===== src/rtl/store_rmw_ctrl.sv =====
// store_rmw_ctrl
//   Store-path controller for a multi-cycle MIPS datapath. Accepts register B
//   data plus a store size and writes it to word-organised memory. SW is
//   written straight through; SH/SB read the containing word, merge the new
//   lane(s) in, and write the word back. Misaligned or illegal requests are
//   reported with err on the done pulse and never touch memory.
//
// Ports
//   clk        in   system clock, rising edge
//   reset      in   synchronous active-high reset
//   start      in   request pulse, sampled only in IDLE
//   size       in   00=SW, 01=SH, 10=SB, 11=illegal
//   addr       in   byte address of the store
//   wdata      in   store data (low 16/8 bits used for SH/SB)
//   mem_rdata  in   memory read data, valid MEM_LAT cycles after mem_rd
//   mem_addr   out  word-aligned address while busy, 0 in IDLE
//   mem_wdata  out  word to write, driven only during the write cycle
//   mem_rd     out  one-cycle read strobe
//   mem_wr     out  one-cycle write strobe
//   busy       out  high in every state except IDLE
//   done       out  one-cycle completion pulse
//   err        out  qualified by done; request rejected, nothing written
module store_rmw_ctrl #(
  parameter int MEM_LAT = 1  // read latency, legal 1..4
) (
  input  logic        clk,
  input  logic        reset,
  input  logic        start,
  input  logic [1:0]  size,
  input  logic [31:0] addr,
  input  logic [31:0] wdata,
  input  logic [31:0] mem_rdata,
  output logic [31:0] mem_addr,
  output logic [31:0] mem_wdata,
  output logic        mem_rd,
  output logic        mem_wr,
  output logic        busy,
  output logic        done,
  output logic        err
);

  localparam logic [1:0] SZ_W = 2'b00;
  localparam logic [1:0] SZ_H = 2'b01;
  localparam logic [1:0] SZ_B = 2'b10;

  // Counter reloads to MEM_LAT-1 so WAIT lasts exactly MEM_LAT cycles.
  localparam logic [1:0] CNT_INIT = 2'(MEM_LAT - 1);

  typedef enum logic [2:0] {IDLE, READ, WAIT, WRITE, DONE} state_t;

  state_t      state_reg, state_next;
  logic [31:0] addr_q, addr_next;
  logic [1:0]  size_q, size_next;
  logic [31:0] wbuf, wbuf_next;
  logic [1:0]  cnt_reg, cnt_next;
  logic        err_q, err_next;

  logic        cap_err;
  logic [31:0] merged;

  // Alignment / legality decided from the live inputs at capture time.
  assign cap_err = (size == 2'b11) ||
                   ((size == SZ_W) && (addr[1:0] != 2'b00)) ||
                   ((size == SZ_H) && addr[0]);

  // Per-lane merge: a lane takes store data when it is addressed by the
  // captured size/offset, otherwise it keeps the word read from memory.
  // For SH the upper half reuses wbuf[15:0], so lane n draws from
  // wbuf byte (n mod 2); SB always draws from wbuf[7:0].
  generate
    for (genvar gi = 0; gi < 4; gi++) begin : g_lane
      localparam logic [1:0] LANE = 2'(gi);
      logic       sel;
      logic [7:0] src;
      assign sel = ((size_q == SZ_B) && (addr_q[1:0] == LANE)) ||
                   ((size_q == SZ_H) && (addr_q[1] == LANE[1]));
      assign src = (size_q == SZ_B) ? wbuf[7:0] : wbuf[8*(gi%2) +: 8];
      assign merged[8*gi +: 8] = sel ? src : mem_rdata[8*gi +: 8];
    end
  endgenerate

  always_ff @(posedge clk) begin
    if (reset) begin
      state_reg <= IDLE;
      addr_q    <= '0;
      size_q    <= '0;
      wbuf      <= '0;
      cnt_reg   <= '0;
      err_q     <= 1'b0;
    end else begin
      state_reg <= state_next;
      addr_q    <= addr_next;
      size_q    <= size_next;
      wbuf      <= wbuf_next;
      cnt_reg   <= cnt_next;
      err_q     <= err_next;
    end
  end

  always_comb begin
    state_next = state_reg;
    addr_next  = addr_q;
    size_next  = size_q;
    wbuf_next  = wbuf;
    cnt_next   = cnt_reg;
    err_next   = err_q;
    mem_rd     = 1'b0;
    mem_wr     = 1'b0;
    done       = 1'b0;
    err        = 1'b0;
    busy       = 1'b1;
    mem_addr   = {addr_q[31:2], 2'b00};
    mem_wdata  = '0;

    case (state_reg)
      IDLE: begin
        busy     = 1'b0;
        mem_addr = '0;
        if (start) begin
          addr_next = addr;
          size_next = size;
          wbuf_next = wdata;
          err_next  = cap_err;
          if (cap_err)
            state_next = DONE;
          else if (size == SZ_W)
            state_next = WRITE;
          else
            state_next = READ;
        end
      end
      READ: begin
        mem_rd     = 1'b1;
        cnt_next   = CNT_INIT;
        state_next = WAIT;
      end
      WAIT: begin
        if (cnt_reg == 2'd0) begin
          wbuf_next  = merged;
          state_next = WRITE;
        end else begin
          cnt_next = cnt_reg - 2'd1;
        end
      end
      WRITE: begin
        mem_wr     = 1'b1;
        mem_wdata  = wbuf;
        state_next = DONE;
      end
      DONE: begin
        done       = 1'b1;
        err        = err_q;
        state_next = IDLE;
      end
      default: state_next = IDLE;
    endcase
  end

endmodule


===== config.mk =====
export PLATFORM = ihp-sg13g2
export DESIGN_NAME = store_rmw_ctrl
export DESIGN_NICKNAME = d
export VERILOG_FILES = /design/src/rtl/store_rmw_ctrl.sv
export SDC_FILE = /design/constraint.sdc
export NUM_CORES = 1
export LEC_CHECK = 0
export BUFFER_PORTS_ARGS = -buffer_cell sg13g2_buf_2
export CAP_MARGIN = 10
export CELL_PAD_IN_SITES_DETAIL_PLACEMENT = 1
export CELL_PAD_IN_SITES_GLOBAL_PLACEMENT = 1
export CORE_MARGIN = 20
export CORE_UTILIZATION = 30
export DETAILED_ROUTE_END_ITERATION = 6
export PLACE_DENSITY_LB_ADDON = 0.05
export RECOVER_POWER = 50
export SLEW_MARGIN = 20
export SYNTH_ARGS = -nofsm -noshare
export SYNTH_HDL_FRONTEND = slang
export SYNTH_SLANG_ARGS = --single-unit

===== constraint.sdc =====
create_clock -name clk -period 1.7 [get_ports clk]
set_input_delay 0.255 -clock clk [delete_from_list [all_inputs] [get_ports clk]]
set_output_delay 0.255 -clock clk [all_outputs]
set_load 0.01 [all_outputs]

==> results of run 1 <==
==> cell usage in the layout, fill, tap and decap left out <==
master    instances
a21o_1            2
a21oi_1          50
a221oi_1         21
a22oi_1          16
and2_1           41
and3_1            1
buf_1            58
buf_16           16
buf_2           165
buf_8             2
dfrbpq_1         72
inv_1            54
inv_2             1
inv_4             1
mux2_1           37
nand2_1          74
nand2b_1          4
nand3_1          19
nand3b_1          3
nor2_1           38
nor2b_1           4
nor3_1            7
nor3_2            2
nor4_1            4
o21ai_1          27
or2_1             2
or3_1             2
or4_1             4
tiehi            72
tielo             2
==> routing by layer <==
layer   part of all wire [%]  up-vias
Metal4                   1.6        0
Metal5                     0        -
Metal2                    53     1927
Metal1                     -     2305
Metal3                    45       38
==> per-stage QoR <==
step	setup WS (ns)	cell area [µm²]	util (%)
2_1_floorplan	0.593	8400	-
3_3_place_gp	0.324	9870	38.4
3_5_place_dp	0.283	9870	38.4
4_1_cts	0.0115	10700	41.5
5_1_grt	0.0150	10700	41.5
6_report	0.144	10700	41.5
==> kinds of logic (layout without fill, tap and decap cells) <==
family | count (synthesis) | count (layout)
mux | 37 | 37
simple gates | 205 | 205
other cells | 2 | 74
flops | 72 | 72
buf+inv | 98 | 297
compound gates | 116 | 116
==> cell type report <==
| type | instances | area, µm² |
|---|---|---|
| Inverter | 48 | 269 |
| Fill cell | 1895 | 15000 |
| Sequential cell | 72 | 3530 |
| Tie cell | 74 | 537 |
| Clock inverter | 8 | 43.5 |
| Clock buffer | 17 | 749 |
| Multi-Input combinational cell | 358 | 3600 |
| Timing Repair Buffer | 224 | 1940 |
==> power by group <==
| part | switching, mW | total, mW | internal, mW |
|---|---|---|---|
| logic | 0.431 | 0.743 | 0.312 |
| registers | 0.0594 | 2.58 | 2.52 |
| clock network | 0.617 | 2.04 | 1.42 |
| total | 1.11 | 5.36 | 4.25 |
==> worst max-delay path by stage <==
stage,start,to,slack [ns]
floorplan,state_reg[0]$_SDFFE_PP0P_,mem_wdata[10],0.59
global placement,state_reg[1]$_SDFFE_PP0P_,mem_wdata[8],0.32
detailed placement,size_q[1]$_SDFFE_PP0P_,wbuf[18]$_SDFFE_PP0P_,0.28
CTS,state_reg[1]$_SDFFE_PP0P_,mem_wdata[21],0.01
global route,state_reg[2]$_SDFFE_PP0P_,mem_addr[2],0.02
finish,state_reg[1]$_SDFFE_PP0P_,mem_wdata[8],0.14
==> what timing repair did <==
action / 4_1_cts / 5_1_grt
setup endpoints to repair: 0 / 32
resized for setup: 0 / 4
hold buffers: 0 / 0
setup buffers: 0 / 2
==> worst register-to-register path: cells and delay by family (launching register included) <==
kind,cells,stage delay (ns)
compound gates,2,0.51
buf+inv,1,0.14
mux,1,0.25
flops,1,0.22
simple gates,1,0.15
==> flow_summary_export.csv, run 1 <==
group,metric,value,unit
status,outcome,"complete, but fails checks",
status,violations,"fanout limit",
critical_path,cp_max_fo,8,
logic_synthesis,synth_area,7880,µm²
hold_path,hold_class,"in -> reg",
timing,fmax,0.643,GHz
detailed_routing,remaining_drc_errors,0,
detailed_routing,vias,4270,
timing,slew_headroom,81.6,%
detailed_routing,viasPerCell,5.33,
hold_path,whs_path_depth,3,
global_route,use_metal2,18.0,%
critical_path,crit_family,"simple AND/OR/NAND/NOR gates",
detailed_routing,firstDrtPassIters,4,
global_route,grt_pass1_vias,4807,
logic_synthesis,netlist_top_cells_count,"nand2_1, dfrbpq_1, a21oi_1",
floorplanning,initial_utilization,30.7,%
clock_network,insertion_delay,0.31,ns
hold_path,hold_end,"addr_q[3]$_SDFFE_PP0P_",
logic_synthesis,synth_compound_area_share,15.3,%
layout,nets,896,
timing,worst_clock_skew,0.0125,ns
critical_path,r2r_start,"size_q[1]$_SDFFE_PP0P_",
clock_network,cts_buffers,17,
critical_path,cp.arrival,1.30,ns
global_route,gr-usage-metal4,0.118,%
detailed_routing,route.metal4.wl,351,µm
clock_network,cts_buffer_depth,2,
layout,area_growth,35.4,%
clock_network,cts.sinks,72,
floorplanning,num_rows,42,
critical_path,cp_slowest_stage_delay,0.25,ns
critical_path,path_depth,6,
logic_synthesis,seq_area_frac_synth,44.8,%
timing,min_period_over_period,91.5,%
floorplanning,fp.dieArea,40800,µm²
timing,hold_ws,0.129,ns
global_route,grt-ovfl-total,0,
global_route,grt_max_degree,17,
timing,rsz0062_at_grt,"false",
logic_synthesis,synth.most_common_cell,"nand2_1",
place,place.gp.congestion,0.573,
timing,hold_viol_final,0,
layout,antenna_cells,0,
detailed_routing,postRouteAntennaNets,0,
critical_path,rr_endpoint,"wbuf[18]$_SDFFE_PP0P_",
timing,slew_viol_final,0,
place,place_hpwl,18600,µm
floorplanning,io_pins,170,
timing,setup_violations,0,
logic_synthesis,synthTopCellsByArea,"dfrbpq_1, mux2_1, nand2_1, a21oi_1, and2_1",
hold_path,min_from,"addr[3]",
floorplanning,tapCellCount,0,
place,dp.cells,774,
global_route,busiest_layer,"Metal2",
logic_synthesis,syn_inst,530,
logic_synthesis,synth_top_cell_area_share,44.8,%
global_route,track_usage,7.39,%
floorplanning,die_h,202,µm
critical_path,end_kind,"primary output",
global_route,grt_antenna_before_repair,0,
power_and_ir_drop,ir_drop,14.5,mV
timing,tightest_slew,0.461,ns
critical_path,reg2reg_depth,5,
logic_synthesis,synthMuxAreaShare,8.52,%
logic_synthesis,synth-seq-cells,72,
critical_path,regToRegSetupSlack,0.29,ns
logic_synthesis,netlist.top_cell.by_area,"dfrbpq_1",
timing,tns,0,ns
power_and_ir_drop,p_per_area,503,nW/µm²
logic_synthesis,ys.flop_type,"dfrbpq_1",
critical_path,path_class,"reg -> out",
detailed_routing,routed_wl,22500,µm
global_route,grt_pass1_wl,33600,µm
power_and_ir_drop,power,5.36,mW
critical_path,start_kind,"register",
timing,drv_fanout,1,
clock_network,clk_pin_slew,0.03,ns
detailed_routing,drtIter0Drc,162,
global_route,use_metal3,12.0,%
clock_network,h-tree-depth,4,
timing,finalCriticalPeriod,1.56,ns
critical_path,path_cells,"and2_1 > and2_1 > inv_2 > buf_1 > nor2_1 > buf_2",
logic_synthesis,yosysWarnings,1,
logic_synthesis,synth.avg_cell_area,14.9,µm²
detailed_routing,wl_metal2,12000,µm
floorplanning,core,25700,µm²
floorplanning,die_w,202,µm
logic_synthesis,synth_xor_area_share,0,%
logic_synthesis,yosys.area_share.simple,21.9,%
clock_network,cts_tree,"built",
job,max_cap_violations,0,
clock_network,ctsRootBufferMaster,"buf_8",
detailed_routing,metal3_length,10200,µm
place,port_buffers,167,
critical_path,path_buf_inv,3,
layout,final_layout_size_suffix_gt1_share,23.3,%
logic_synthesis,synth_comb_area_leader,"simple AND/OR/NAND/NOR gates",
logic_synthesis,synth_cell_type_count,29,
critical_path,cp.required,1.44,ns
layout,stdcell_count,801,
critical_path,crit_path_top_delay_cell,"dfrbpq_1",
detailed_routing,drt-wirelength-per-cell,28.1,µm
power_and_ir_drop,p_leak,919,nW
critical_path,cpMostUsedCell,"and2_1",
Power figures use the tool's default switching activity.
==> run 2, diff against run 1 <==
--- a/config.mk
+++ b/config.mk
@@ -12,7 +12,7 @@
 export CORE_MARGIN = 20
 export CORE_UTILIZATION = 30
 export DETAILED_ROUTE_END_ITERATION = 6
-export PLACE_DENSITY_LB_ADDON = 0.05
+export PLACE_DENSITY_LB_ADDON = 0.25
 export RECOVER_POWER = 50
 export SLEW_MARGIN = 20
 export SYNTH_ARGS = -nofsm -noshare
==> constraint.sdc (replaced) <==
create_clock -name clk -period 1.65 [get_ports clk]
set_input_delay 0.2475 -clock clk [delete_from_list [all_inputs] [get_ports clk]]
set_output_delay 0.2475 -clock clk [all_outputs]
set_load 0.01 [all_outputs]
==> run 2 against run 1 <==
The flow still finishes with violations (fanout limit); combinational power up 4.6%; cell area increased by 0.12%; non-clock buffer count unchanged; worst hold slack worse by 0.0063 ns; utilization about the same; worst setup slack worse by 0.042 ns; flip-flop and latch count unchanged; count of clock-buffer cells in the layout unchanged; clock skew is 0.0057 ns lower; global-route usage rose by 0.080 points; cell count unchanged; critical endpoint is now mem_addr[21].
==> flow_summary_export.csv, run 2 (synthesis gave the netlist of run 1 again) <==
group,metric,value,unit
global_route,grt_pass1_wl,34400,µm
detailed_routing,routed_wl,22800,µm
critical_path,cpMostUsedCell,"buf_2",
detailed_routing,postRouteAntennaNets,0,
floorplanning,core,25700,µm²
detailed_routing,remaining_drc_errors,0,
floorplanning,die_w,202,µm
clock_network,postCtsHoldBufs,0,
place,dpl-instance-area,9860,µm²
place,place_hpwl,19100,µm
place,port_buffers,167,
layout,nets,896,
timing,drv_fanout,1,
global_route,grt_pass1_vias,4800,
clock_network,h-tree-depth,4,
status,outcome,"complete, but fails checks",
critical_path,crit_family,"buffers and inverters",
critical_path,start_kind,"register",
layout,final_cell_mix,"buf_2, nand2_1, dfrbpq_1, tiehi, inv_1",
status,violations,"fanout limit",
layout,final_common_cell,"buf_2",
critical_path,path_buf_inv,4,
layout,area_growth,35.5,%
layout,finalInstanceArea,10700,µm²
place,dp.cells,774,
critical_path,cp_slowest_stage_delay,0.23,ns
critical_path,r2r_start,"size_q[0]$_SDFFE_PP0P_",
detailed_routing,vias,4269,
critical_path,regToRegSetupSlack,0.29,ns
clock_network,ctsRootBufferMaster,"buf_8",
timing,tns,0,ns
clock_network,cts_buffer_depth,2,
critical_path,end_kind,"primary output",
timing,tightest_slew,0.431,ns
detailed_routing,firstDrtPassIters,4,
critical_path,setup.worst_path.start,"state_reg[0]$_SDFFE_PP0P_",
critical_path,crit_end,"mem_addr[21]",
layout,final_util,41.6,%
clock_network,cts_buffers,17,
place,place_ws,0.299,ns
power_and_ir_drop,combPwrFrac,14.1,%
critical_path,cp.required,1.40,ns
critical_path,reg2reg_depth,4,
timing,worst_clock_skew,0.00681,ns
critical_path,rr_endpoint,"wbuf[17]$_SDFFE_PP0P_",
floorplanning,initial_utilization,30.7,%
critical_path,path_cells,"nor3_2 > inv_4 > buf_1 > buf_2 > and2_1 > buf_2",
power_and_ir_drop,power,5.52,mW
power_and_ir_drop,swShare,20.7,%
clock_network,cts.sinks,72,
detailed_routing,drt-wirelength-per-cell,28.4,µm
clock_network,insertion_delay,0.30,ns
hold_path,whs_path_depth,3,
floorplanning,die_h,202,µm
timing,finalWorstSetupSlack,0.103,ns
clock_network,clk_pin_slew,0.03,ns
job,max_cap_violations,0,
detailed_routing,viasPerCell,5.33,
layout,stdcell_count,801,
clock_network,cts_tree,"built",
place,place.gp.congestion,0.603,
timing,slew_headroom,82.8,%
timing,hold_ws,0.122,ns
layout,fillerInstances,1893,
power_and_ir_drop,ir_drop,11.3,mV
timing,setup_violations,0,
timing,fmax,0.646,GHz
power_and_ir_drop,p_int,4.38,mW
global_route,grt-ovfl-total,0,
critical_path,path_depth,6,
timing,min_period_over_period,93.8,%
critical_path,path_class,"reg -> out",
floorplanning,num_rows,42,
timing,hold_viol_final,0,
power_and_ir_drop,p_switching,1.14,mW
power_and_ir_drop,power_frac_clock,37.9,%
critical_path,crit_path_top_delay_cell,"dfrbpq_1",
global_route,track_usage,7.47,%
global_route,grt_antenna_before_repair,0,
global_route,grt_max_degree,17,
critical_path,cp_max_fo,8,
power_and_ir_drop,p_seq_share,48.1,%
floorplanning,tapCellCount,0,
timing,finalCriticalPeriod,1.55,ns
layout,final_layout_size_suffix_gt1_share,24.2,%
power_and_ir_drop,p_per_area,517,nW/µm²
critical_path,cp.arrival,1.30,ns
floorplanning,fp.dieArea,40800,µm²
detailed_routing,drtIter0Drc,153,
hold_path,hold_class,"in -> reg",
floorplanning,io_pins,170,
layout,antenna_cells,0,
power_and_ir_drop,p_leak,917,nW
timing,slew_viol_final,0,
-- run 2: cell types whose count changed in the layout (fill, tap and decap cells not counted) --
cell	previous run	this run
buf_2	165	172
buf_1	58	51
-- run 2: final cells by class --
cell class                      instances  area [µm²]  share of cell area [%]
Clock inverter                          8        43.5                   0.408
Sequential cell                        72        3530                    33.0
Timing Repair Buffer                  224        1950                    18.3
Inverter                               48         269                    2.52
Tie cell                               74         537                    5.03
Clock buffer                           17         749                    7.02
Multi-Input combinational cell        358        3600                    33.7
-- run 2: power groups by stage --
stage	Clock, mW	Combinational, mW	Sequential [mW]
2_1_floorplan	0	0.520	2.65
3_3_place_gp	0	0.757	2.67
3_5_place_dp	0	0.776	2.68
4_1_cts	2.14	0.780	2.66
5_1_grt	2.22	0.873	2.67
6_report	2.09	0.777	2.65
-- run 2: per-layer routing --
metal / GRT usage, % / wire length (µm)
Metal4: 0.183 / 378
Metal2: 18.5 / 12200
Metal5: 0 / 0
Metal3: 11.9 / 10200
-- run 2: worst min path at each step --
| stage | start | end | slack, ns |
|---|---|---|---|
| global placement | addr_q[7]$_SDFFE_PP0P_ | addr_q[7]$_SDFFE_PP0P_ | 0.29 |
| CTS | addr[6] | addr_q[6]$_SDFFE_PP0P_ | 0.10 |
| floorplan | addr_q[10]$_SDFFE_PP0P_ | addr_q[10]$_SDFFE_PP0P_ | 0.28 |
| detailed placement | addr_q[29]$_SDFFE_PP0P_ | addr_q[29]$_SDFFE_PP0P_ | 0.29 |
| finish | addr[6] | addr_q[6]$_SDFFE_PP0P_ | 0.12 |
| global route | addr[6] | addr_q[6]$_SDFFE_PP0P_ | 0.09 |
-- run 2: repair_timing --
item / in CTS / in global routing
setup buffers: 0 / 2
resized for setup: 0 / 5
setup endpoints to repair: 0 / 29
-- run 2: worst reg2reg max path: stages (launching register included) --
cell,delay (ns)
dfrbpq_1,0.23
nand2b_1,0.18
o21ai_1,0.40
mux2_1,0.27
a221oi_1,0.14
==> run 3, diff against run 2 <==
--- a/config.mk
+++ b/config.mk
@@ -7,7 +7,7 @@
 export LEC_CHECK = 0
 export BUFFER_PORTS_ARGS = -buffer_cell sg13g2_buf_2
 export CAP_MARGIN = 10
-export CELL_PAD_IN_SITES_DETAIL_PLACEMENT = 1
+export CELL_PAD_IN_SITES_DETAIL_PLACEMENT = 0
 export CELL_PAD_IN_SITES_GLOBAL_PLACEMENT = 1
 export CORE_MARGIN = 20
 export CORE_UTILIZATION = 30
==> constraint.sdc (replaced) <==
create_clock -name clk -period 1.7 [get_ports clk]
set_input_delay 0.255 -clock clk [delete_from_list [all_inputs] [get_ports clk]]
set_output_delay 0.255 -clock clk [all_outputs]
set_load 0.01 [all_outputs]
==> run 3 against run 2 <==
The run still ends with fanout limit unresolved; highest routed layer unchanged; largest cell class unchanged; sequential power is 3% lower; cell count is 0.25% lower; clock skew down 0.0025 ns.
==> flow_summary_export.csv, run 3 (synthesis gave the netlist of run 1 again) <==
group,metric,value,unit
timing,rsz0062_at_grt,"false",
clock_network,cts_buffers,17,
floorplanning,io_pins,170,
timing,finalCriticalPeriod,1.59,ns
critical_path,path_buf_inv,4,
timing,fmax,0.627,GHz
floorplanning,core,25700,µm²
layout,nets,894,
clock_network,clk_pin_slew,0.03,ns
detailed_routing,remaining_drc_errors,0,
status,violations,"fanout limit",
timing,min_period_over_period,93.7,%
timing,hold_viol_final,0,
floorplanning,fp.dieArea,40800,µm²
clock_network,cts_buffer_depth,2,
layout,final_cell_mix,"buf_2, nand2_1, dfrbpq_1, tiehi, buf_1",
detailed_routing,drt-wirelength-per-cell,26.9,µm
floorplanning,die_h,202,µm
global_route,track_usage,6.97,%
place,place.gp.congestion,0.606,
layout,final_layout_size_suffix_gt1_share,22.8,%
layout,fillerInstances,1665,
clock_network,ctsResizeCount,0,
critical_path,path_class,"reg -> out",
status,outcome,"complete, but fails checks",
global_route,grt_pass1_wl,32200,µm
global_route,grt_antenna_before_repair,0,
timing,drv_fanout,1,
critical_path,end_kind,"primary output",
critical_path,cpMostUsedCell,"buf_1",
timing,worst_clock_skew,0.00429,ns
detailed_routing,routed_wl,21500,µm
critical_path,crit_path_top_delay_cell,"dfrbpq_1",
clock_network,ctsRootBufferMaster,"buf_8",
floorplanning,die_w,202,µm
global_route,grt-ovfl-total,0,
clock_network,cts.sinks,72,
timing,tightest_slew,0.463,ns
job,max_cap_violations,0,
detailed_routing,viasPerCell,5.37,
clock_network,postCtsHoldBufs,0,
critical_path,cp_slowest_stage_delay,0.23,ns
global_route,grt_max_degree,17,
floorplanning,initial_utilization,30.7,%
critical_path,crit_family,"buffers and inverters",
clock_network,h-tree-depth,4,
layout,antenna_cells,0,
critical_path,cp.required,1.44,ns
clock_network,cts_setup_buffers,0,
layout,final_common_cell,"buf_2",
power_and_ir_drop,ir_drop,11.3,mV
place,port_buffers,167,
timing,tns,0,ns
power_and_ir_drop,p_leak,989,nW
critical_path,cp.arrival,1.34,ns
hold_path,hold_class,"in -> reg",
detailed_routing,postRouteAntennaNets,0,
place,place_hpwl,18100,µm
floorplanning,tapCellCount,0,
critical_path,cp_max_fo,8,
timing,slew_viol_final,0,
place,dp.cells,774,
global_route,grt_pass1_vias,4583,
detailed_routing,drtIter0Drc,138,
critical_path,path_cells,"nor3_2 > inv_4 > buf_1 > buf_1 > and2_1 > buf_2",
timing,slew_headroom,81.5,%
detailed_routing,vias,4288,
floorplanning,num_rows,42,
critical_path,start_kind,"register",
clock_network,cts_tree,"built",
power_and_ir_drop,p_per_area,501,nW/µm²
layout,stdcell_count,799,
clock_network,insertion_delay,0.29,ns
layout,area_growth,34.9,%
detailed_routing,firstDrtPassIters,4,
timing,setup_violations,0,
[run 3: cell count changes in the layout (fill, tap and decap cells not counted)]
cell   previous run  this run
inv_2             1         0
buf_1            51        60
buf_2           172       162
buf_8             2         1
inv_1            54        55
[run 3: cell type report]
cell class / instances / area (µm²) / share of cell area (%)
Timing Repair Buffer: 222 / 1910 / 17.9
Clock inverter: 8 / 43.5 / 0.410
Sequential cell: 72 / 3530 / 33.2
Clock buffer: 17 / 749 / 7.05
Tie cell: 74 / 537 / 5.05
Multi-Input combinational cell: 358 / 3600 / 33.8
Inverter: 48 / 267 / 2.51
[run 3: metal layers]
layer	track usage [%]	part of all wire, %	vias up	wire (µm)
Metal5	0	0	-	0
Metal4	0	1.3	0	281
Metal3	11.4	46	66	9850
Metal2	17.1	53	1930	11400
Metal1	-	-	2292	-
[run 3: worst min-delay path, stage by stage]
cell,delay (ns)
buf_2,0.06
nand2_1,0.03
a21oi_1,0.05
[run 3: per-stage QoR]
stage	hold WS (ns)	area (µm²)	util [%]	power [mW]	setup WS, ns
after detailed placement	0.289	9870	38.4	3.34	0.254
after floorplan	0.277	8400	-	3.07	0.593
after global placement	0.286	9870	38.4	3.33	0.305
after global routing	0.115	10600	41.4	5.54	0.00179
final	0.132	10600	41.4	5.32	0.106
after CTS	0.109	10700	41.5	5.38	0.0689
[run 3: power by group]
group	switching (mW)	internal [mW]	total (mW)
combinational	0.425	0.304	0.729
clock	0.593	1.42	2.01
sequential	0.0590	2.52	2.58
[run 3: worst paths after layout]
| path | start | end | slack, ns | depth (start not counted) |
|---|---|---|---|---|
| min reg2reg | addr_q[5]$_SDFFE_PP0P_ | addr_q[5]$_SDFFE_PP0P_ | 0.29 | 2 |
| max reg2reg | size_q[1]$_SDFFE_PP0P_ | wbuf[23]$_SDFFE_PP0P_ | 0.27 | 5 |
| max | state_reg[2]$_SDFFE_PP0P_ | mem_addr[31] | 0.11 | 6 |
| min | addr[31] | addr_q[31]$_SDFFE_PP0P_ | 0.13 | 3 |
